File: src/rtl/seg7_scan_driver.sv
// seg7_scan_driver
//   Time-multiplexed driver for an N-digit common 7-segment display.
//   Packed BCD digits are captured into a shadow register only at frame
//   boundaries, so a frame never mixes old and new values. Each digit slot
//   lasts SCAN_DIV clocks. The first clock of every slot is a dead cycle
//   with everything off, which prevents ghosting while the anodes switch.
//   Leading zeros, blinking digits and invalid BCD codes are blanked.
//   Polarity inversion is applied last, and reset values follow it.
//
// Ports
//   clk         system clock
//   rst_n       asynchronous active-low reset
//   digits_in   packed BCD, digit k in bits [4k+3:4k], digit 0 least significant
//   load        request to capture digits_in at the next frame boundary
//   blank_lz    enable leading-zero suppression
//   blink_en    enable blinking of digits selected by blink_mask
//   blink_mask  1 = digit k blinks
//   seg         segments {a,b,c,d,e,f,g}, a is the MSB
//   an          one-hot digit select
//   frame_done  one-clock pulse at the end of each frame
module seg7_scan_driver #(
   parameter int N_DIGITS       = 3,
   parameter int SCAN_DIV       = 1000,
   parameter int BLINK_FRAMES   = 250,
   parameter int SEG_ACTIVE_LOW = 0,
   parameter int AN_ACTIVE_LOW  = 0
) (
   input  logic                    clk,
   input  logic                    rst_n,
   input  logic [4*N_DIGITS-1:0]   digits_in,
   input  logic                    load,
   input  logic                    blank_lz,
   input  logic                    blink_en,
   input  logic [N_DIGITS-1:0]     blink_mask,
   output logic [6:0]              seg,
   output logic [N_DIGITS-1:0]     an,
   output logic                    frame_done
);

   localparam int DIV_W  = $clog2(SCAN_DIV);
   localparam int SLOT_W = (N_DIGITS > 1) ? $clog2(N_DIGITS) : 1;
   localparam int FRM_W  = (BLINK_FRAMES > 1) ? $clog2(BLINK_FRAMES) : 1;

   localparam logic [DIV_W-1:0]    DIV_LAST  = DIV_W'(SCAN_DIV - 1);
   localparam logic [SLOT_W-1:0]   SLOT_LAST = SLOT_W'(N_DIGITS - 1);
   localparam logic [FRM_W-1:0]    FRM_LAST  = FRM_W'(BLINK_FRAMES - 1);
   localparam logic [6:0]          SEG_INV   = (SEG_ACTIVE_LOW != 0) ? '1 : '0;
   localparam logic [N_DIGITS-1:0] AN_INV    = (AN_ACTIVE_LOW != 0) ? '1 : '0;

   function automatic logic [6:0] seg_decode(input logic [3:0] d);
      case (d)
         4'd0:    return 7'b1111110;
         4'd1:    return 7'b0110000;
         4'd2:    return 7'b1101101;
         4'd3:    return 7'b1111001;
         4'd4:    return 7'b0110011;
         4'd5:    return 7'b1011011;
         4'd6:    return 7'b1011111;
         4'd7:    return 7'b1110000;
         4'd8:    return 7'b1111111;
         4'd9:    return 7'b1110011;
         default: return 7'b0000000;
      endcase
   endfunction

   logic [4*N_DIGITS-1:0] shadow;
   logic                  pending;
   logic [DIV_W-1:0]      div_cnt;
   logic [SLOT_W-1:0]     slot;
   logic [FRM_W-1:0]      frame_cnt;
   logic                  phase_hidden;

   logic [3:0]            digit_arr [N_DIGITS];
   logic [N_DIGITS-1:0]   lz;
   logic [N_DIGITS-1:0]   an_sel;
   logic                  still_zero;
   logic                  tc;
   logic                  boundary;
   logic                  off;
   logic [6:0]            seg_next;
   logic [N_DIGITS-1:0]   an_next;

   always_comb begin
      for (int i = 0; i < N_DIGITS; i++) begin
         digit_arr[i] = shadow[4*i +: 4];
      end
   end

   // Scan from the most significant digit down; a digit is a leading zero
   // while every digit above it (and itself) is zero. Digit 0 always shows.
   always_comb begin
      lz         = '0;
      still_zero = 1'b1;
      for (int i = N_DIGITS - 1; i >= 0; i--) begin
         still_zero = still_zero & (digit_arr[i] == 4'd0);
         lz[i]      = still_zero & (i != 0);
      end
   end

   always_comb begin
      an_sel       = '0;
      an_sel[slot] = 1'b1;
   end

   assign tc       = (div_cnt == DIV_LAST);
   assign boundary = tc && (slot == '0);

   // Dead cycle, leading-zero blanking and blink blanking all turn the
   // whole slot off, anode included.
   assign off = (div_cnt == '0)
              || (blank_lz && lz[slot])
              || (blink_en && phase_hidden && blink_mask[slot]);

   assign seg_next = off ? 7'b0000000 : seg_decode(digit_arr[slot]);
   assign an_next  = off ? '0 : an_sel;

   always_ff @(posedge clk or negedge rst_n) begin
      if (!rst_n) begin
         shadow       <= '0;
         pending      <= 1'b0;
         div_cnt      <= '0;
         slot         <= SLOT_LAST;
         frame_cnt    <= '0;
         phase_hidden <= 1'b0;
         seg          <= SEG_INV;
         an           <= AN_INV;
         frame_done   <= 1'b0;
      end else begin
         if (tc) begin
            div_cnt <= '0;
            slot    <= (slot == '0) ? SLOT_LAST : slot - 1'b1;
         end else begin
            div_cnt <= div_cnt + 1'b1;
         end

         // A load arriving on the boundary cycle itself is captured directly.
         if (boundary) begin
            pending <= 1'b0;
            if (pending || load) begin
               shadow <= digits_in;
            end
            if (frame_cnt == FRM_LAST) begin
               frame_cnt    <= '0;
               phase_hidden <= ~phase_hidden;
            end else begin
               frame_cnt <= frame_cnt + 1'b1;
            end
         end else if (load) begin
            pending <= 1'b1;
         end

         seg        <= seg_next ^ SEG_INV;
         an         <= an_next ^ AN_INV;
         frame_done <= boundary;
      end
   end

endmodule

File: config.mk
export PLATFORM = ihp-sg13g2
export DESIGN_NAME = seg7_scan_driver
export DESIGN_NICKNAME = d
export VERILOG_FILES = /design/src/rtl/seg7_scan_driver.sv
export SDC_FILE = /design/constraint.sdc
export NUM_CORES = 1
export LEC_CHECK = 0
export BUFFER_PORTS_ARGS = -buffer_cell sg13g2_buf_2
export CAP_MARGIN = 30
export CELL_PAD_IN_SITES_DETAIL_PLACEMENT = 0
export CELL_PAD_IN_SITES_GLOBAL_PLACEMENT = 1
export CORE_UTILIZATION = 39
export CTS_CLUSTER_SIZE = 6
export DETAILED_ROUTE_END_ITERATION = 6
export HOLD_SLACK_MARGIN = 0.02
export PLACE_DENSITY = 0.81
export SLEW_MARGIN = 20
export SYNTH_ARGS = -nofsm -noshare
export SYNTH_HDL_FRONTEND = slang
export SYNTH_SLANG_ARGS = --single-unit
File: constraint.sdc
create_clock -name clk -period 1.1 [get_ports clk]
set_input_delay 0.055 -clock clk [delete_from_list [all_inputs] [get_ports clk]]
set_output_delay 0.055 -clock clk [all_outputs]
set_load 0.02 [all_outputs]
File: ihp-sg13g2_excerpts/config.mk
# Excerpt of ihp-sg13g2/config.mk
# A value set with ?= is a default, which the design's own settings replace.
export DONT_USE_CELLS += \
sg13g2_lgcp_1 \
sg13g2_sighold \
sg13g2_slgcp_1 \
sg13g2_dfrbp_2
export CORE_MARGIN ?= 17.5
export PLACE_DENSITY ?= 0.65
export MIN_ROUTING_LAYER    ?= Metal2
export MAX_ROUTING_LAYER    ?= Metal5
File: ihp-sg13g2_excerpts/tech.lef
# Excerpt of ihp-sg13g2/lef/sg13g2_tech.lef
LAYER Metal2
  TYPE ROUTING ;
  DIRECTION VERTICAL ;
  PITCH 0.48 ;
  WIDTH 0.20 ;
END Metal2
LAYER Metal3
  TYPE ROUTING ;
  DIRECTION HORIZONTAL ;
  PITCH 0.42 ;
  WIDTH 0.20 ;
END Metal3
LAYER Metal4
  TYPE ROUTING ;
  DIRECTION VERTICAL ;
  PITCH 0.48 ;
  WIDTH 0.20 ;
END Metal4
LAYER Metal5
  TYPE ROUTING ;
  DIRECTION HORIZONTAL ;
  PITCH 0.42 ;
  WIDTH 0.20 ;
END Metal5
# Excerpt of ihp-sg13g2/lef/sg13g2_stdcell.lef
SITE CoreSite
  CLASS CORE ;
  SIZE 0.48 BY 3.78 ;
END CoreSite
File: ihp-sg13g2_excerpts/setRC.tcl
# Excerpt of ihp-sg13g2/setRC.tcl
# kohm/um and pF/um, for estimates until the routed wires are extracted.
set_layer_rc -layer Metal2 -resistance 2.53519E-03 -capacitance 1.69121E-04
set_layer_rc -layer Metal3 -resistance 1.54329E-03 -capacitance 1.82832E-04
set_layer_rc -layer Metal4 -resistance 6.31424E-04 -capacitance 1.66454E-04
set_layer_rc -layer Metal5 -resistance 6.84051E-04 -capacitance 8.57431E-05
set_wire_rc -signal -resistance 2.07259E-03 -capacitance 1.73072E-04
set_wire_rc -clock -resistance 2.48603E-03 -capacitance 1.44812E-04
File: ihp-sg13g2_excerpts/cells.lib
/* Parts of the Liberty data used for synthesis and timing (excerpt, values as in the source). It
   holds, for a selection of cell families, the type with the most total area after synthesis of run
   1. Some cells of the worst setup path after layout of run 1 are included. Delay tables are given
   for some arcs of that path. Of an arc's conditions, only those that set its delay on the path are
   kept. The other tables are samples, cut to their first index points. Everything else is left out.
   */
/* ihp-sg13g2/lib/sg13g2_stdcell_typ_1p20V_25C.lib */
library (sg13g2_stdcell_typ_1p20V_25C) {
  delay_model : table_lookup;
  capacitive_load_unit (1,pf);
  leakage_power_unit : "1pW";
  time_unit : "1ns";
  voltage_unit : "1V";
  nom_temperature : 25;
  nom_voltage : 1.2;
  operating_conditions (sg13g2_stdcell_typ_1p20V_25C) {
    process : 1;
    temperature : 25;
    voltage : 1.2;
  }
  power_lut_template (POWER_7x7ds1) {
    variable_1 : input_transition_time;
    variable_2 : total_output_net_capacitance;
  }
  lu_table_template (TIMING_DELAY_7x7ds1) {
    variable_1 : input_net_transition;
    variable_2 : total_output_net_capacitance;
  }
  power_lut_template (passive_POWER_7x1ds1) {
    variable_1 : input_transition_time;
  }
  cell (sg13g2_dfrbpq_1) {
    area : 48.9888;
    cell_leakage_power : 510.516;
    pin (Q) {
      direction : "output";
      function : "IQ";
    }
    pin (CLK) {
      direction : "input";
      capacitance : 0.00276968;
      internal_power () {
        rise_power (passive_POWER_7x1ds1) {
          index_1 ("0.0186, 0.0966");
          values ( \
            "0.0110468, 0.0106605" \
          );
        }
      }
    }
    pin (D) {
      direction : "input";
      capacitance : 0.00141962;
    }
    pin (RESET_B) {
      direction : "input";
      capacitance : 0.00508666;
    }
    ff (IQ,IQN) {
      clear : "RESET_B'";
      clocked_on : "CLK";
      next_state : "D";
    }
  }
  cell (sg13g2_inv_4) {
    area : 10.8864;
    pin (Y) {
      direction : "output";
      function : "!(A)";
      timing () {
        related_pin : "A";
        timing_sense : negative_unate;
        timing_type : combinational;
        cell_rise (TIMING_DELAY_7x7ds1) {
          index_1 ("0.0186, 0.0966, 0.174, 0.3294, 0.6408, 1.263, 2.5074");
          index_2 ("0.001, 0.0936, 0.156, 0.2592, 0.432, 0.72, 1.2");
          values ( \
            "0.01671, 0.0844096, 0.127816, 0.19952, 0.319393, 0.519524, 0.852236", \
            "0.031066, 0.126824, 0.17191, 0.243966, 0.363921, 0.563875, 0.897199", \
            "0.0379709, 0.16034, 0.210845, 0.285806, 0.406411, 0.6062, 0.939507", \
            "0.0459545, 0.212193, 0.275806, 0.363018, 0.491678, 0.694287, 1.02737", \
            "0.0547583, 0.287164, 0.373185, 0.487323, 0.642389, 0.864387, 1.20605", \
            "0.0626853, 0.384039, 0.507319, 0.662527, 0.868879, 1.14411, 1.53181", \
            "0.0663318, 0.503964, 0.678712, 0.903827, 1.19042, 1.56368, 2.05668" \
          );
        }
      }
    }
    pin (A) {
      direction : "input";
      capacitance : 0.0112211;
    }
  }
  cell (sg13g2_mux2_1) {
    area : 18.144;
    cell_leakage_power : 246.339;
    pin (X) {
      direction : "output";
      function : "(!S*A0)+(S*A1)";
      timing () {
        related_pin : "S";
        timing_sense : negative_unate;
        timing_type : combinational;
        when : "(A0 * !A1)";
        cell_rise (TIMING_DELAY_7x7ds1) {
          index_1 ("0.0186, 0.0966, 0.174, 0.3294, 0.6408, 1.263, 2.5074");
          index_2 ("0.001, 0.0234, 0.039, 0.0648, 0.108, 0.18, 0.3");
          values ( \
            "0.115562, 0.184804, 0.228487, 0.300162, 0.420002, 0.619189, 0.950864", \
            "0.148863, 0.218209, 0.261906, 0.333675, 0.453421, 0.652689, 0.984593", \
            "0.169573, 0.238893, 0.282511, 0.354227, 0.473924, 0.673092, 1.00505", \
            "0.198968, 0.268352, 0.312032, 0.383808, 0.503451, 0.702602, 1.03451", \
            "0.239616, 0.309238, 0.352924, 0.424786, 0.544443, 0.743686, 1.07545", \
            "0.291374, 0.361519, 0.405289, 0.477068, 0.596893, 0.796155, 1.12786", \
            "0.354329, 0.426147, 0.46997, 0.541779, 0.661602, 0.861093, 1.19323" \
          );
        }
      }
      internal_power () {
        related_pin : "S";
        rise_power (POWER_7x7ds1) {
          index_1 ("0.0186, 0.0966");
          index_2 ("0.001, 0.0234");
          values ( \
            "0.00907677, 0.00945737", \
            "0.00898543, 0.00934673" \
          );
        }
      }
    }
    pin (A0) {
      direction : "input";
      capacitance : 0.00278055;
    }
    pin (A1) {
      direction : "input";
      capacitance : 0.00288461;
    }
    pin (S) {
      direction : "input";
      capacitance : 0.00505031;
    }
  }
  cell (sg13g2_nand2_1) {
    area : 7.2576;
    pin (Y) {
      direction : "output";
      function : "!(A*B)";
      timing () {
        related_pin : "B";
        timing_sense : negative_unate;
        timing_type : combinational;
        cell_fall (TIMING_DELAY_7x7ds1) {
          index_1 ("0.0186, 0.0966, 0.174, 0.3294, 0.6408, 1.263, 2.5074");
          index_2 ("0.001, 0.0234, 0.039, 0.0648, 0.108, 0.18, 0.3");
          values ( \
            "0.0350609, 0.128175, 0.191859, 0.297118, 0.473446, 0.766725, 1.25585", \
            "0.0596944, 0.16506, 0.229528, 0.335047, 0.5114, 0.805367, 1.2942", \
            "0.0739712, 0.196359, 0.264002, 0.370969, 0.547623, 0.84148, 1.33094", \
            "0.0923331, 0.247586, 0.323694, 0.43819, 0.618674, 0.913244, 1.40263", \
            "0.116725, 0.327295, 0.421046, 0.55329, 0.750662, 1.05624, 1.54838", \
            "0.151386, 0.445147, 0.56843, 0.735453, 0.970356, 1.31214, 1.83084", \
            "0.202186, 0.606791, 0.781096, 1.00635, 1.30755, 1.72415, 2.31785" \
          );
        }
      }
    }
    pin (A) {
      direction : "input";
      capacitance : 0.00288593;
    }
    pin (B) {
      direction : "input";
      capacitance : 0.00297812;
    }
  }
  cell (sg13g2_o21ai_1) {
    area : 9.072;
    cell_leakage_power : 126.64;
    pin (Y) {
      direction : "output";
      function : "!((A1+A2)*B1)";
    }
    pin (A1) {
      direction : "input";
      capacitance : 0.00337155;
    }
    pin (A2) {
      direction : "input";
      capacitance : 0.0033406;
    }
    pin (B1) {
      direction : "input";
      capacitance : 0.00320963;
    }
  }
}
**Use of the excerpt's cells after synthesis of run 1**

Instances and area:

| cell | number | total area (µm²) |
|---|---|---|
| dfrbpq_1 | 45 | 2204.5 |
| mux2_1 | 17 | 308.4 |
| o21ai_1 | 18 | 163.3 |
| nand2_1 | 11 | 79.8 |
| types not in the excerpt (24) | 112 | 1101.1 |
| all cells | 203 | 3857.1 |

**Worst setup path after layout of run 1, arc by arc**

With extracted wires. A load is pins plus wire; the timer also models wire resistance, so a delay can differ from the table's value at that load.

- Kind: register -> register
- Launch clock arrival: 0.2357 ns

Arc by arc:

| cell | timing arc | edges | input wire delay (ns) | input slew (ns) | load (pF) | arc delay (ns) |
|---|---|---|---|---|---|---|
| dfrbpq_2 | CLK -> Q | rise -> fall | 0.0000 | 0.0457 | 0.0421 | 0.2352 |
| buf_2 | A -> X | fall -> fall | 0.0006 | 0.0773 | 0.0118 | 0.1031 |
| inv_4 | A -> Y | fall -> rise | 0.0001 | 0.0320 | 0.0136 | 0.0290 |
| nand2_1 | B -> Y | rise -> fall | 0.0001 | 0.0231 | 0.0066 | 0.0600 |
| buf_1 | A -> X | fall -> fall | 0.0000 | 0.0558 | 0.0175 | 0.1094 |
| nor3_2 | A -> Y | fall -> rise | 0.0002 | 0.0629 | 0.0099 | 0.1241 |
| nand2b_2 | B -> Y | rise -> fall | 0.0001 | 0.1008 | 0.0263 | 0.1169 |
| buf_8 | A -> X | fall -> fall | 0.0005 | 0.0998 | 0.0490 | 0.1183 |
| mux2_1 | S -> X | fall -> rise | 0.0004 | 0.0349 | 0.0028 | 0.1282 |

- Arrival: 1.2621 ns
- Required time: 1.2226 ns
- Path slack: -0.0394 ns

==> results by group, run 1 <==
Global routing
  • Metal3 global-route usage: 8.42%
  • Largest net degree at the start of global routing: 9
  • GRT Resource Usage Total: 5.45%
  • Global routing usage on Metal4: 0%
  • Vias in the first global route: 1812
  • Grt total ovfl: 0
  • First-pass GRT wire length: 10800 um
  • GR Util Metal2: 14.0%
  • GRT Max-Usage Layer: Metal2
  • Initial antenna violation count: 0

Floorplanning
  • Tapcell count: 0
  • Die Span Y: 134 um
  • Initial core utilization: 41.3%
  • Core area: 0.00934 mm2
  • Full die area: 0.0181 mm2
  • DIE WIDTH: 134 um
  • Row cnt: 25
  • I/O pins: 31

Logic synthesis
  • Leading area contributor after synthesis: dfrbpq_1
  • Distinct cells, synth: 28
  • #FFs+latches synth: 45
  • Synthesized net count: 223
  • Post-synthesis sequential area ratio: 57.2%
  • Synthesized cell area: 0.00386 mm2
  • Avg Inst Size Synth: 19.0 um2
  • Main combinational cell family by area after synthesis: simple AND/OR/NAND/NOR gates
  • Top post-synthesis cells by area: dfrbpq_1 (57%), mux2_1 (8.0%), o21ai_1 (4.2%)
  • Mux share of post-synthesis cell area: 8.00%
  • Post-Synthesis Cells: 203
  • XOR/XNOR share of the synthesized area: 4.52%
  • Compound-Gate Fraction of Synth Area: 8.60%
  • Synthesis Warnings: 1
  • Yosys top cell area share: 57.2%
  • Simple-Gate Fraction of Synth Area: 18.4%

Placed design
  • IO buf count: 30
  • GPL Wtd Cong: 0.498
  • Post-DP HPWL: 4810 um
  • Place WS: -0.101 ns
  • Area post-placement: 0.00450 mm2

Setup path
  • Slowest cell on the critical path: dfrbpq_2
  • Startpoint types: register
  • Crit-path cells: buf_2 -> inv_4 -> nand2_1 -> buf_1 -> nor3_2 -> nand2b_2 -> buf_8 -> mux2_1
  • Required @ worst endpoint: 1.22 ns
  • Setup CP Type: reg2reg
  • Reg2reg path depth: 8
  • CP Max Fanout: 8
  • CP endpoint kind: register
  • Delay-heaviest family, CP: buffers and inverters
  • Buf+Inv Stages, Crit Path: 4
  • CP arrival: 1.26 ns
  • Worst stage delay on the critical path: 0.24 ns
  • Worst path depth: 8

Timing
  • Max-slew violations: 0
  • Slew of the pin with the lowest slew margin: 0.221 ns
  • Max transition margin: 91.2%
  • PnR worst setup slack: -0.0394 ns
  • Max-fanout violation count: 0
  • Fmax: 878 MHz
  • Clock skew: 0.00893 ns
  • Crit path time final: 1.14 ns
  • Hold Vio Cnt, Final: 0
  • Setup violations, final: 18
  • Final Cycle Share: 104%
  • RSZ-0062 raised after global routing: true

CTS
  • CTS Buf Count: 9
  • Clock Root Buffer: buf_4
  • CTS tree: built
  • H-tree depth: 3
  • Clk pin slew, worst setup/hold paths: 0.05 ns
  • Maximum root-to-sink buffer count: 2
  • Clock sink count: 45
  • Worst skew pair latency: 0.24 ns

Pwr
  • Tot Pwr: 3.03 mW
  • Leakage: 296 nW
  • Pwr Density: 586 mW/mm2
  • Peak supply drop: 4.97 mV

Routing
  • DR vias: 1737
  • Post-route ant nets: 0
  • Initial DRT Pass Iterations: 4
  • Routed len/inst: 21.4 um
  • Post-Route WL: 6840 um
  • Residual DRC: 0
  • Vias per cell: 5.43
  • Detailed Route Iter0 Violations: 97

Hold path
  • HP Class: in2async

Layout
  • Fraction of layout cells with a size suffix above 1: 26.6%
  • # diodes: 0
  • Commonest non-fill, non-tap cells in the layout: buf_1 (50), buf_2 (42), dfrbpq_1 (41), o21ai_1 (18), mux2_1 (17)
  • Area growth, synth to finish: 34.0%
  • Commonest non-fill, non-tap cell in the layout: buf_1
  • Nets: 335
  • Final Core Density: 55.3%
  • Final instance area: 0.00517 mm2

Run status
  • Status: complete, but fails checks
  • Violated checks: negative setup slack

Flow run
  • # Max-Cap Violations: 0
cells in the mapped netlist:
master     n
a21o_1     3
a21oi_1    6
a22oi_1    7
and2_1     5
and3_1     2
and3_2     1
and4_1     1
buf_1      5
buf_2      2
buf_4      2
dfrbpq_1  45
inv_1      8
mux2_1    17
nand2_1   11
nand2b_1   6
nand2b_2   1
nand3_1    9
nand3b_1   1
nand4_1    3
nor2_1    20
nor2b_1    2
nor3_1     7
nor3_2     1
nor4_1     6
o21ai_1   18
or4_1      2
xnor2_1    6
xor2_1     6
routing by layer:
layer,vias to the layer above,wire length (um)
Metal5,-,0
Metal1,972,-
Metal2,743,3800
Metal4,0,112
Metal3,22,2920
cell families (layout without fill, tap and decap cells):
kind of cell           count (synthesis)  count (layout)
AND/OR/NAND/NOR                       78              78
multiplexers                          17              17
AO/OA/AOI/OAI                         34              34
flip-flops                            45              45
buffers and inverters                 17             134
XOR/XNOR                              12              12
sequential cells by signal (all words and copies together) (netlist names), 2 cells and up:
| name | cells |
|---|---|
| slot | 2 |
| shadow | 12 |
| frame_cnt | 8 |
| div_cnt | 10 |
| an | 3 |
| seg | 7 |
timing repair:
item / in CTS / in global routing
gates resized for setup: 11 / 28
setup buffers: 8 / 6
hold buffers: 13 / 0
setup endpoints to repair: 24 / 35
pin swaps: 5 / 7
hold endpoints to repair: 13 / 0
worst paths after layout:
| kind | startpoint | end | slack [ns] |
|---|---|---|---|
| max | slot[0] | shadow[9] | -0.04 |
| min | rst_n | shadow[1] | 0.07 |
| max reg2reg | slot[0] | shadow[9] | -0.04 |
| min reg2reg | div_cnt[2] | div_cnt[2] | 0.29 |
| max in group asynchronous | rst_n | slot[0] | 0.74 |
| min in group clk | blank_lz | an[1] | 0.19 |
through the flow:
stage          cells  setup TNS [ns]  hold WS (ns)
6_report         320          -0.446        0.0733
5_1_grt          320           -2.21        0.0577
4_1_cts          315         -0.0594        0.0693
3_5_place_dp     278          -0.696         0.248
3_3_place_gp     278          -0.391         0.247
2_1_floorplan    203          -0.942         0.152
worst reg2reg max path: stages (launching register included):
cell      delay (ns)
dfrbpq_2        0.24
buf_2           0.10
inv_4           0.03
nand2_1         0.06
buf_1           0.11
nor3_2          0.12
nand2b_2        0.12
buf_8           0.12
mux2_1          0.13
where the power goes:
part | internal, mW | total (mW) | switching, mW
Sequential | 2.19 | 2.19 | 0.00163
Clock | 0.349 | 0.720 | 0.370
Combinational | 0.0671 | 0.119 | 0.0514
Total | 2.61 | 3.03 | 0.423
area by class of cell:
type                            instances  area [um2]
Clock buffer                           13         160
Clock inverter                          3        16.3
Fill cell                             504        4170
Inverter                                8        49.0
Multi-Input combinational cell        141        1620
Sequential cell                        45        2210
Timing Repair Buffer                  110        1110
Power figures use the tool's default switching activity.
==> inputs of run 2 (changes only) <==
--- a/config.mk
+++ b/config.mk
@@ -5,15 +5,16 @@
 export SDC_FILE = /design/constraint.sdc
 export NUM_CORES = 1
 export LEC_CHECK = 0
+export ABC_AREA = 1
 export BUFFER_PORTS_ARGS = -buffer_cell sg13g2_buf_2
 export CAP_MARGIN = 30
 export CELL_PAD_IN_SITES_DETAIL_PLACEMENT = 0
 export CELL_PAD_IN_SITES_GLOBAL_PLACEMENT = 1
-export CORE_UTILIZATION = 39
+export CORE_UTILIZATION = 41
 export CTS_CLUSTER_SIZE = 6
 export DETAILED_ROUTE_END_ITERATION = 6
 export HOLD_SLACK_MARGIN = 0.02
-export PLACE_DENSITY = 0.81
+export PLACE_DENSITY = 0.86
 export SLEW_MARGIN = 20
 export SYNTH_ARGS = -nofsm -noshare
 export SYNTH_HDL_FRONTEND = slang
==> run 2 against run 1 <==
  * The run now ends clean
  * Clock power down 8.5%
  * Flip-flop and latch count unchanged
  * Synthesized area grew 8.0%
  * Fmax rose by 7.1%
  * Cell count up 13%
  * Register-to-register slack better by 0.08 ns
  * Global-route usage is 0.22 points lower
  * Combinational power decreased by 13%
  * Hold slack got worse by 0.011 ns
  * Sequential share of layout area rose by 0.58 points
  * Worst setup slack better by 0.076 ns
  * Utilization fell by 3.6 points
==> results by group, run 2 <==
Setup path
  • Setup CP Type: reg2reg
  • Setup slack, reg-to-reg: 0.04 ns (+0.08 ns)
  • Reg2reg path depth: 9 (+1)
  • Buf+Inv Stages, Crit Path: 3 (-1)
  • Required @ worst endpoint: 1.21 ns (about the same)
  • Delay-heaviest family, CP: simple AND/OR/NAND/NOR gates
  • Crit-path cells: inv_4 -> nand2_2 -> buf_1 -> nor3_2 -> nand3_1 -> nor2_2 -> buf_8 -> nand3_1 -> nand2_1
  • Setup crit end: shadow[1]
  • Crit path from: div_cnt[4]
  • Critical R2R Capture: shadow[1]
  • CP endpoint kind: register
  • CP Max Fanout: 8 (unchanged)
  • Worst path depth: 9 (+1)
  • CP arrival: 1.18 ns (-0.08 ns)
  • Slowest cell on the critical path: dfrbpq_2
  • Worst stage delay on the critical path: 0.20 ns (-0.04 ns)
  • CP dominant cell by count: nand3_1
  • Startpoint types: register
  • Worst r2r src: div_cnt[4]

Placed design
  • Post-DP HPWL: 5220 um (+8.5%)
  • Cells after DPL: 327 (+18%)
  • IO buf count: 30 (unchanged)
  • GPL Wtd Cong: 0.480 (-3.6%)

Floorplanning
  • I/O pins: 31 (unchanged)
  • Tapcell count: 0 (unchanged)
  • Die Span Y: 136 um (+1.0%)
  • DIE WIDTH: 136 um (+1.0%)
  • Full die area: 0.0184 mm2 (+2.0%)
  • Core area: 0.00986 mm2 (+5.5%)
  • Initial core utilization: 42.3% (+0.97 points)
  • Row cnt: 26 (+4.0%)

CTS
  • CTS tree: built
  • Clock sink count: 45 (unchanged)
  • Clock Root Buffer: buf_4
  • Worst skew pair latency: 0.23 ns (about the same)
  • Maximum root-to-sink buffer count: 2 (unchanged)
  • H-tree depth: 3 (unchanged)
  • CTS Buf Count: 9 (unchanged)
  • Clk pin slew, worst setup/hold paths: 0.05 ns (about the same)

Global routing
  • Largest net degree at the start of global routing: 9 (unchanged)
  • Grt total ovfl: 0 (unchanged)
  • First-pass GRT wire length: 10500 um (-2.5%)
  • Initial antenna violation count: 0 (unchanged)
  • Vias in the first global route: 1912 (+5.5%)
  • GRT Resource Usage Total: 5.23% (-0.22 points)

Routing
  • DR vias: 1935 (+11%)
  • Detailed Route Iter0 Violations: 72 (-26%)
  • Post-route ant nets: 0 (unchanged)
  • Post-Route WL: 6930 um (+1.4%)
  • Vias per cell: 5.38 (-0.98%)
  • Routed len/inst: 19.3 um (-9.8%)
  • Residual DRC: 0 (unchanged)
  • Initial DRT Pass Iterations: 4 (unchanged)

Pwr
  • Leakage: 317 nW (+7.3%)
  • Pwr Density: 579 mW/mm2 (-1.2%)
  • Peak supply drop: 11.5 mV (+130%)

Timing
  • Slew of the pin with the lowest slew margin: 0.228 ns (+0.00702 ns)
  • WHS: 0.0627 ns (-0.0106 ns)
  • Hold Vio Cnt, Final: 0 (unchanged)
  • Max-slew violations: 0 (unchanged)
  • Clock skew: 0.00604 ns (-0.00289 ns)
  • Crit path time final: 1.06 ns (-0.0760 ns)
  • Final Cycle Share: 96.7% (-6.9 points)
  • Fmax: 940 MHz (+7.1%)
  • RSZ-0062 raised after global routing: true
  • Max-fanout violation count: 0 (unchanged)
  • Setup violations, final: 0 (-18)
  • Max transition margin: 90.9% (-0.28 points)

Logic synthesis
  • Top-count cell post-synth: nand2_1
  • Leading area contributor after synthesis: dfrbpq_1
  • Post-Synthesis Cells: 268 (+32%)
  • Post-synthesis sequential area ratio: 52.9% (-4.2 points)
  • Top post-synthesis cells by area: dfrbpq_1 (53%), nand2_1 (12%), nand3_1 (7.4%)
  • Top FF cell, synth: dfrbpq_1
  • Synthesized net count: 288 (+29%)
  • Yosys top cell area share: 52.9% (-4.2 points)
  • Distinct cells, synth: 24 (-14%)
  • Synthesized cell area: 0.00417 mm2 (+8.0%)
  • Synthesis Warnings: 1 (unchanged)
  • Most instantiated cells after synthesis: nand2_1 (71), dfrbpq_1 (45), nand3_1 (34)
  • Avg Inst Size Synth: 15.5 um2 (-18%)
  • #FFs+latches synth: 45 (unchanged)

Hold path
  • HP Class: in2async

Layout
  • Area occupied by registers: 0.00221 mm2 (about the same)
  • Nets: 379 (+13%)
  • Multi-input gate area: 0.00178 mm2 (+9.6%)
  • Fin cells: 360 (+13%)
  • FILL cells: 599 (+19%)
  • Largest register FFs: 12 (unchanged)
  • Largest reg by FF count: shadow
  • Commonest non-fill, non-tap cell in the layout: nand2_1
  • # diodes: 0 (unchanged)
  • Area growth, synth to finish: 22.5%
  • Fraction of layout cells with a size suffix above 1: 22.2% (-4.3 points)
  • Commonest non-fill, non-tap cells in the layout: nand2_1 (68), dfrbpq_1 (40), buf_2 (39), nand3_1 (34), buf_1 (32)
  • Largest regs: shadow x12, div_cnt x10, frame_cnt x8

Run status
  • Status: complete, no violations

Flow run
  • # Max-Cap Violations: 0 (unchanged)
==> run 2: worst min-delay path by stage <==
stage | slack, ns | end | cells past startpoint | start
after CTS | 0.05 | frame_cnt[1] | 1 | rst_n
final | 0.06 | frame_cnt[1] | 1 | rst_n
after global routing | 0.04 | frame_cnt[1] | 1 | rst_n
after detailed placement | 0.23 | shadow[9] | 3 | digits_in[9]
after floorplan | 0.15 | an[0] | 0 | rst_n
after global placement | 0.23 | shadow[9] | 3 | digits_in[9]
==> run 2: through the flow <==
step	power, mW	util (%)	area [um2]	setup slack (ns)	setup TNS, ns
2_1_floorplan	2.24	-	4170	0.112	0
3_3_place_gp	2.30	46.7	4600	0.00543	0
3_5_place_dp	2.30	46.7	4600	-0.0109	-0.0187
4_1_cts	2.97	50.2	4950	0.00821	0
5_1_grt	3.06	51.8	5100	-0.0647	-0.782
6_report	2.96	51.8	5100	0.0366	0
==> run 2: area by class of cell <==
cell class	instances	share of cell area [%]
Multi-Input combinational cell	199	34.8
Clock buffer	9	2.56
Clock inverter	3	0.320
Inverter	17	1.96
Timing Repair Buffer	87	17.0
Sequential cell	45	43.4
==> run 2: power by group <==
group	internal, mW	switching [mW]
clock	0.308	0.350
combinational	0.0564	0.0477
sequential	2.19	0.00161
==> run 2: timing repair <==
item	in CTS	in global routing
pin swaps	0	13
resized for setup	2	20
setup buffers	0	9
endpoints found under the setup margin	4	31
hold buffers	12	0
endpoints found under the hold margin	12	0
==> run 2: cells by family (layout without fill, tap and decap cells) <==
logic type | Yosys count | count (layout) | synth area share (%)
flip-flops | 45 | 45 | 52.9
AND/OR/NAND/NOR | 177 | 177 | 35.4
buffers and inverters | 24 | 116 | 5.44
AO/OA/AOI/OAI | 11 | 11 | 2.40
XOR/XNOR | 11 | 11 | 3.83
==> run 2: routing by layer <==
layer	share of wire (%)	routed length (um)	up-vias	GRT usage, %
Metal5	0	0	-	0
Metal4	0.98	68	0	0
Metal3	43	2980	17	8.47
Metal2	56	3890	841	13.0
Metal1	-	-	1077	-
==> run 2: worst register-to-register path: stages (launching register included) <==
cell	delay, ns
dfrbpq_2	0.20
inv_4	0.03
nand2_2	0.04
buf_1	0.07
nor3_2	0.06
nand3_1	0.13
nor2_2	0.16
buf_8	0.12
nand3_1	0.08
nand2_1	0.04
==> inputs of run 3 (changes only) <==
--- a/config.mk
+++ b/config.mk
@@ -14,7 +14,7 @@
 export CTS_CLUSTER_SIZE = 6
 export DETAILED_ROUTE_END_ITERATION = 6
 export HOLD_SLACK_MARGIN = 0.02
-export PLACE_DENSITY = 0.86
+export PLACE_DENSITY_LB_ADDON = 0.15
 export SLEW_MARGIN = 20
 export SYNTH_ARGS = -nofsm -noshare
 export SYNTH_HDL_FRONTEND = slang
==> run 3 against run 2 <==
  * Highest routed layer unchanged
  * Sequential share of layout area shrank 2.3 points
  * Combinational power up 8%
  * Count of clock-buffer cells in the layout unchanged
  * Critical endpoint is now frame_cnt[1]
  * Die area unchanged
  * Clock power increased by 0.8%
  * Wire length up 3.5%
  * Clock skew is 0.0015 ns lower
  * Largest power group unchanged
  * Worst setup slack better by 0.0016 ns
==> results by group, run 3 (synthesis gave the netlist of run 2 again) <==
Layout
  • Final instance area: 0.00537 mm2 (+5.3%)
  • Fraction of layout cells with a size suffix above 1: 26.6% (+4.4 points)
  • Largest register FFs: 12 (unchanged)
  • Nets: 398 (+5.0%)
  • Largest regs: shadow x12, div_cnt x10, frame_cnt x8
  • Final Core Density: 54.5% (+2.7 points)
  • Commonest non-fill, non-tap cells in the layout: nand2_1 (53), buf_1 (50), dfrbpq_1 (43), buf_2 (37), nand3_1 (34)
  • # diodes: 0 (unchanged)
  • Largest reg by FF count: shadow
  • Commonest non-fill, non-tap cell in the layout: nand2_1
  • Area growth, synth to finish: 29.0%

Pwr
  • Combinational power share: 3.8% (+0.3 points)
  • NetSw: 406 uW (+1.8%)
  • Clock power frac: 22.4% (about the same)
  • Switching Fraction: 13.7% (+0.18 points)
  • Peak supply drop: 5.44 mV (-53%)
  • Pwr Density: 552 mW/mm2 (-4.6%)
  • Int Pwr: 2.56 mW (+0.22%)
  • Tot Pwr: 2.97 mW (+0.43%)
  • Leakage: 308 nW (-2.9%)
  • Sequential power share: 73.8% (-0.4 points)

Setup path
  • Worst r2r src: div_cnt[4]
  • Required @ worst endpoint: 1.19 ns (-0.02 ns)
  • CP endpoint kind: register
  • Critical R2R Capture: frame_cnt[1]
  • Startpoint types: register
  • Setup slack, reg-to-reg: 0.04 ns (about the same)
  • Buf+Inv Stages, Crit Path: 3 (unchanged)
  • CP arrival: 1.16 ns (-0.02 ns)
  • Setup CP Type: reg2reg
  • Worst stage delay on the critical path: 0.18 ns (-0.02 ns)
  • Worst path depth: 9 (unchanged)
  • CP Max Fanout: 3 (-5)
  • Crit-path cells: inv_2 -> nand2_2 -> nor3_2 -> nand2_2 -> nor3_2 -> buf_1 -> buf_1 -> nand3_1 -> o21ai_1
  • Reg2reg path depth: 9 (unchanged)
  • Slowest cell on the critical path: dfrbpq_1
  • Delay-heaviest family, CP: simple AND/OR/NAND/NOR gates

Floorplanning
  • Tapcell count: 0 (unchanged)
  • Core area: 0.00986 mm2 (unchanged)
  • DIE WIDTH: 136 um (unchanged)
  • Full die area: 0.0184 mm2 (unchanged)
  • I/O pins: 31 (unchanged)
  • Die Span Y: 136 um (unchanged)
  • Initial core utilization: 42.3% (unchanged)
  • Row cnt: 26 (unchanged)

Timing
  • PnR worst setup slack: 0.0382 ns (+0.00161 ns)
  • Final Cycle Share: 96.5% (-0.15 points)
  • Max transition margin: 92.6% (+1.6 points)
  • Max-fanout violation count: 0 (unchanged)
  • Clock skew: 0.00453 ns (-0.00151 ns)
  • Crit path time final: 1.06 ns (-0.00161 ns)
  • Fmax: 942 MHz (+0.15%)
  • RSZ-0062 raised after global routing: true
  • Hold Vio Cnt, Final: 0 (unchanged)
  • Setup violations, final: 0 (unchanged)
  • Max-slew violations: 0 (unchanged)
  • Slew of the pin with the lowest slew margin: 0.186 ns (-0.0412 ns)

Routing
  • Routed len/inst: 18.9 um (-1.7%)
  • Residual DRC: 0 (unchanged)
  • DR vias: 1966 (+1.6%)
  • Post-route ant nets: 0 (unchanged)
  • Initial DRT Pass Iterations: 4 (unchanged)
  • Vias per cell: 5.19 (-3.5%)
  • Post-Route WL: 7180 um (+3.5%)
  • Detailed Route Iter0 Violations: 78 (+8.3%)

Placed design
  • Place WS: 0.00773 ns (+0.0187 ns)
  • IO buf count: 30 (unchanged)
  • Post-DP HPWL: 5460 um (+4.7%)
  • Area post-placement: 0.00474 mm2 (+2.9%)
  • GPL Wtd Cong: 0.472 (-1.6%)

Flow run
  • # Max-Cap Violations: 0 (unchanged)

CTS
  • Clock Root Buffer: buf_4
  • CTS Buf Count: 9 (unchanged)
  • Worst skew pair latency: 0.23 ns (about the same)
  • Clk pin slew, worst setup/hold paths: 0.05 ns (about the same)
  • Clock sink count: 45 (unchanged)
  • Maximum root-to-sink buffer count: 2 (unchanged)
  • CTS tree: built
  • H-tree depth: 3 (unchanged)

Run status
  • Status: complete, no violations

Global routing
  • Grt total ovfl: 0 (unchanged)
  • Vias in the first global route: 2062 (+7.8%)
  • First-pass GRT wire length: 11500 um (+9.5%)
  • GRT Resource Usage Total: 5.61% (+0.38 points)
  • Initial antenna violation count: 0 (unchanged)
  • Largest net degree at the start of global routing: 9 (unchanged)

Hold path
  • HP Class: in2async
-- run 3: cell count changes in the layout (fill, tap and decap cells not counted), moves of 2 or more --
cell / delta
nand2_2: +15
nand2_1: -15
dfrbpq_1: +3
nor2_2: +6
dfrbpq_2: -3
nor2_1: -6
buf_1: +18
buf_8: +4
buf_2: -2
-- run 3: routing by layer --
layer   GRT usage, %  vias up  wire length [um]
Metal5             0        -                 0
Metal4             0        0                88
Metal3          9.24       13              3180
Metal2          13.7      835              3910
Metal1             -     1118                 -
-- run 3: area by class of cell --
cell class                      count  area (um2)
Inverter                           17        96.2
Fill cell                         575        4490
Clock inverter                      3        16.3
Sequential cell                    45        2210
Timing Repair Buffer              106        1060
Clock buffer                        9         131
Multi-Input combinational cell    199        1860
-- run 3: worst max path at each step --
stage	startpoint	to	slack [ns]
after floorplan	div_cnt[6]	shadow[0]	0.11
after global placement	slot[0]	seg[5]	0.003
after detailed placement	slot[1]	seg[3]	0.008
after CTS	div_cnt[1]	shadow[6]	-0.008
after global routing	div_cnt[4]	shadow[4]	-0.1
final	div_cnt[4]	frame_cnt[1]	0.04
-- run 3: per-stage QoR --
step,TNS [ns],cells,hold slack (ns)
2_1_floorplan,0,268,0.152
3_3_place_gp,0,342,0.229
3_5_place_dp,0,342,0.229
4_1_cts,-0.0134,366,0.0779
5_1_grt,-1.06,379,0.0741
6_report,0,379,0.0880
-- run 3: repair_timing --
item                       CTS  global route
setup endpoints to repair    2            35
pin swaps                    2            33
setup buffers                0            13
cloned                       0             0
hold buffers                12             0
hold endpoints to repair    12             0
resized for setup            0            47
-- run 3: power by group through the flow --
stage                     Clock (mW)  Sequential (mW)  Combinational, mW
after floorplan                    0             2.23            0.00959
after global placement             0             2.22             0.0828
after detailed placement           0             2.22             0.0835
after CTS                      0.689             2.19              0.109
after global routing           0.755             2.19              0.123
final                          0.664             2.19              0.112
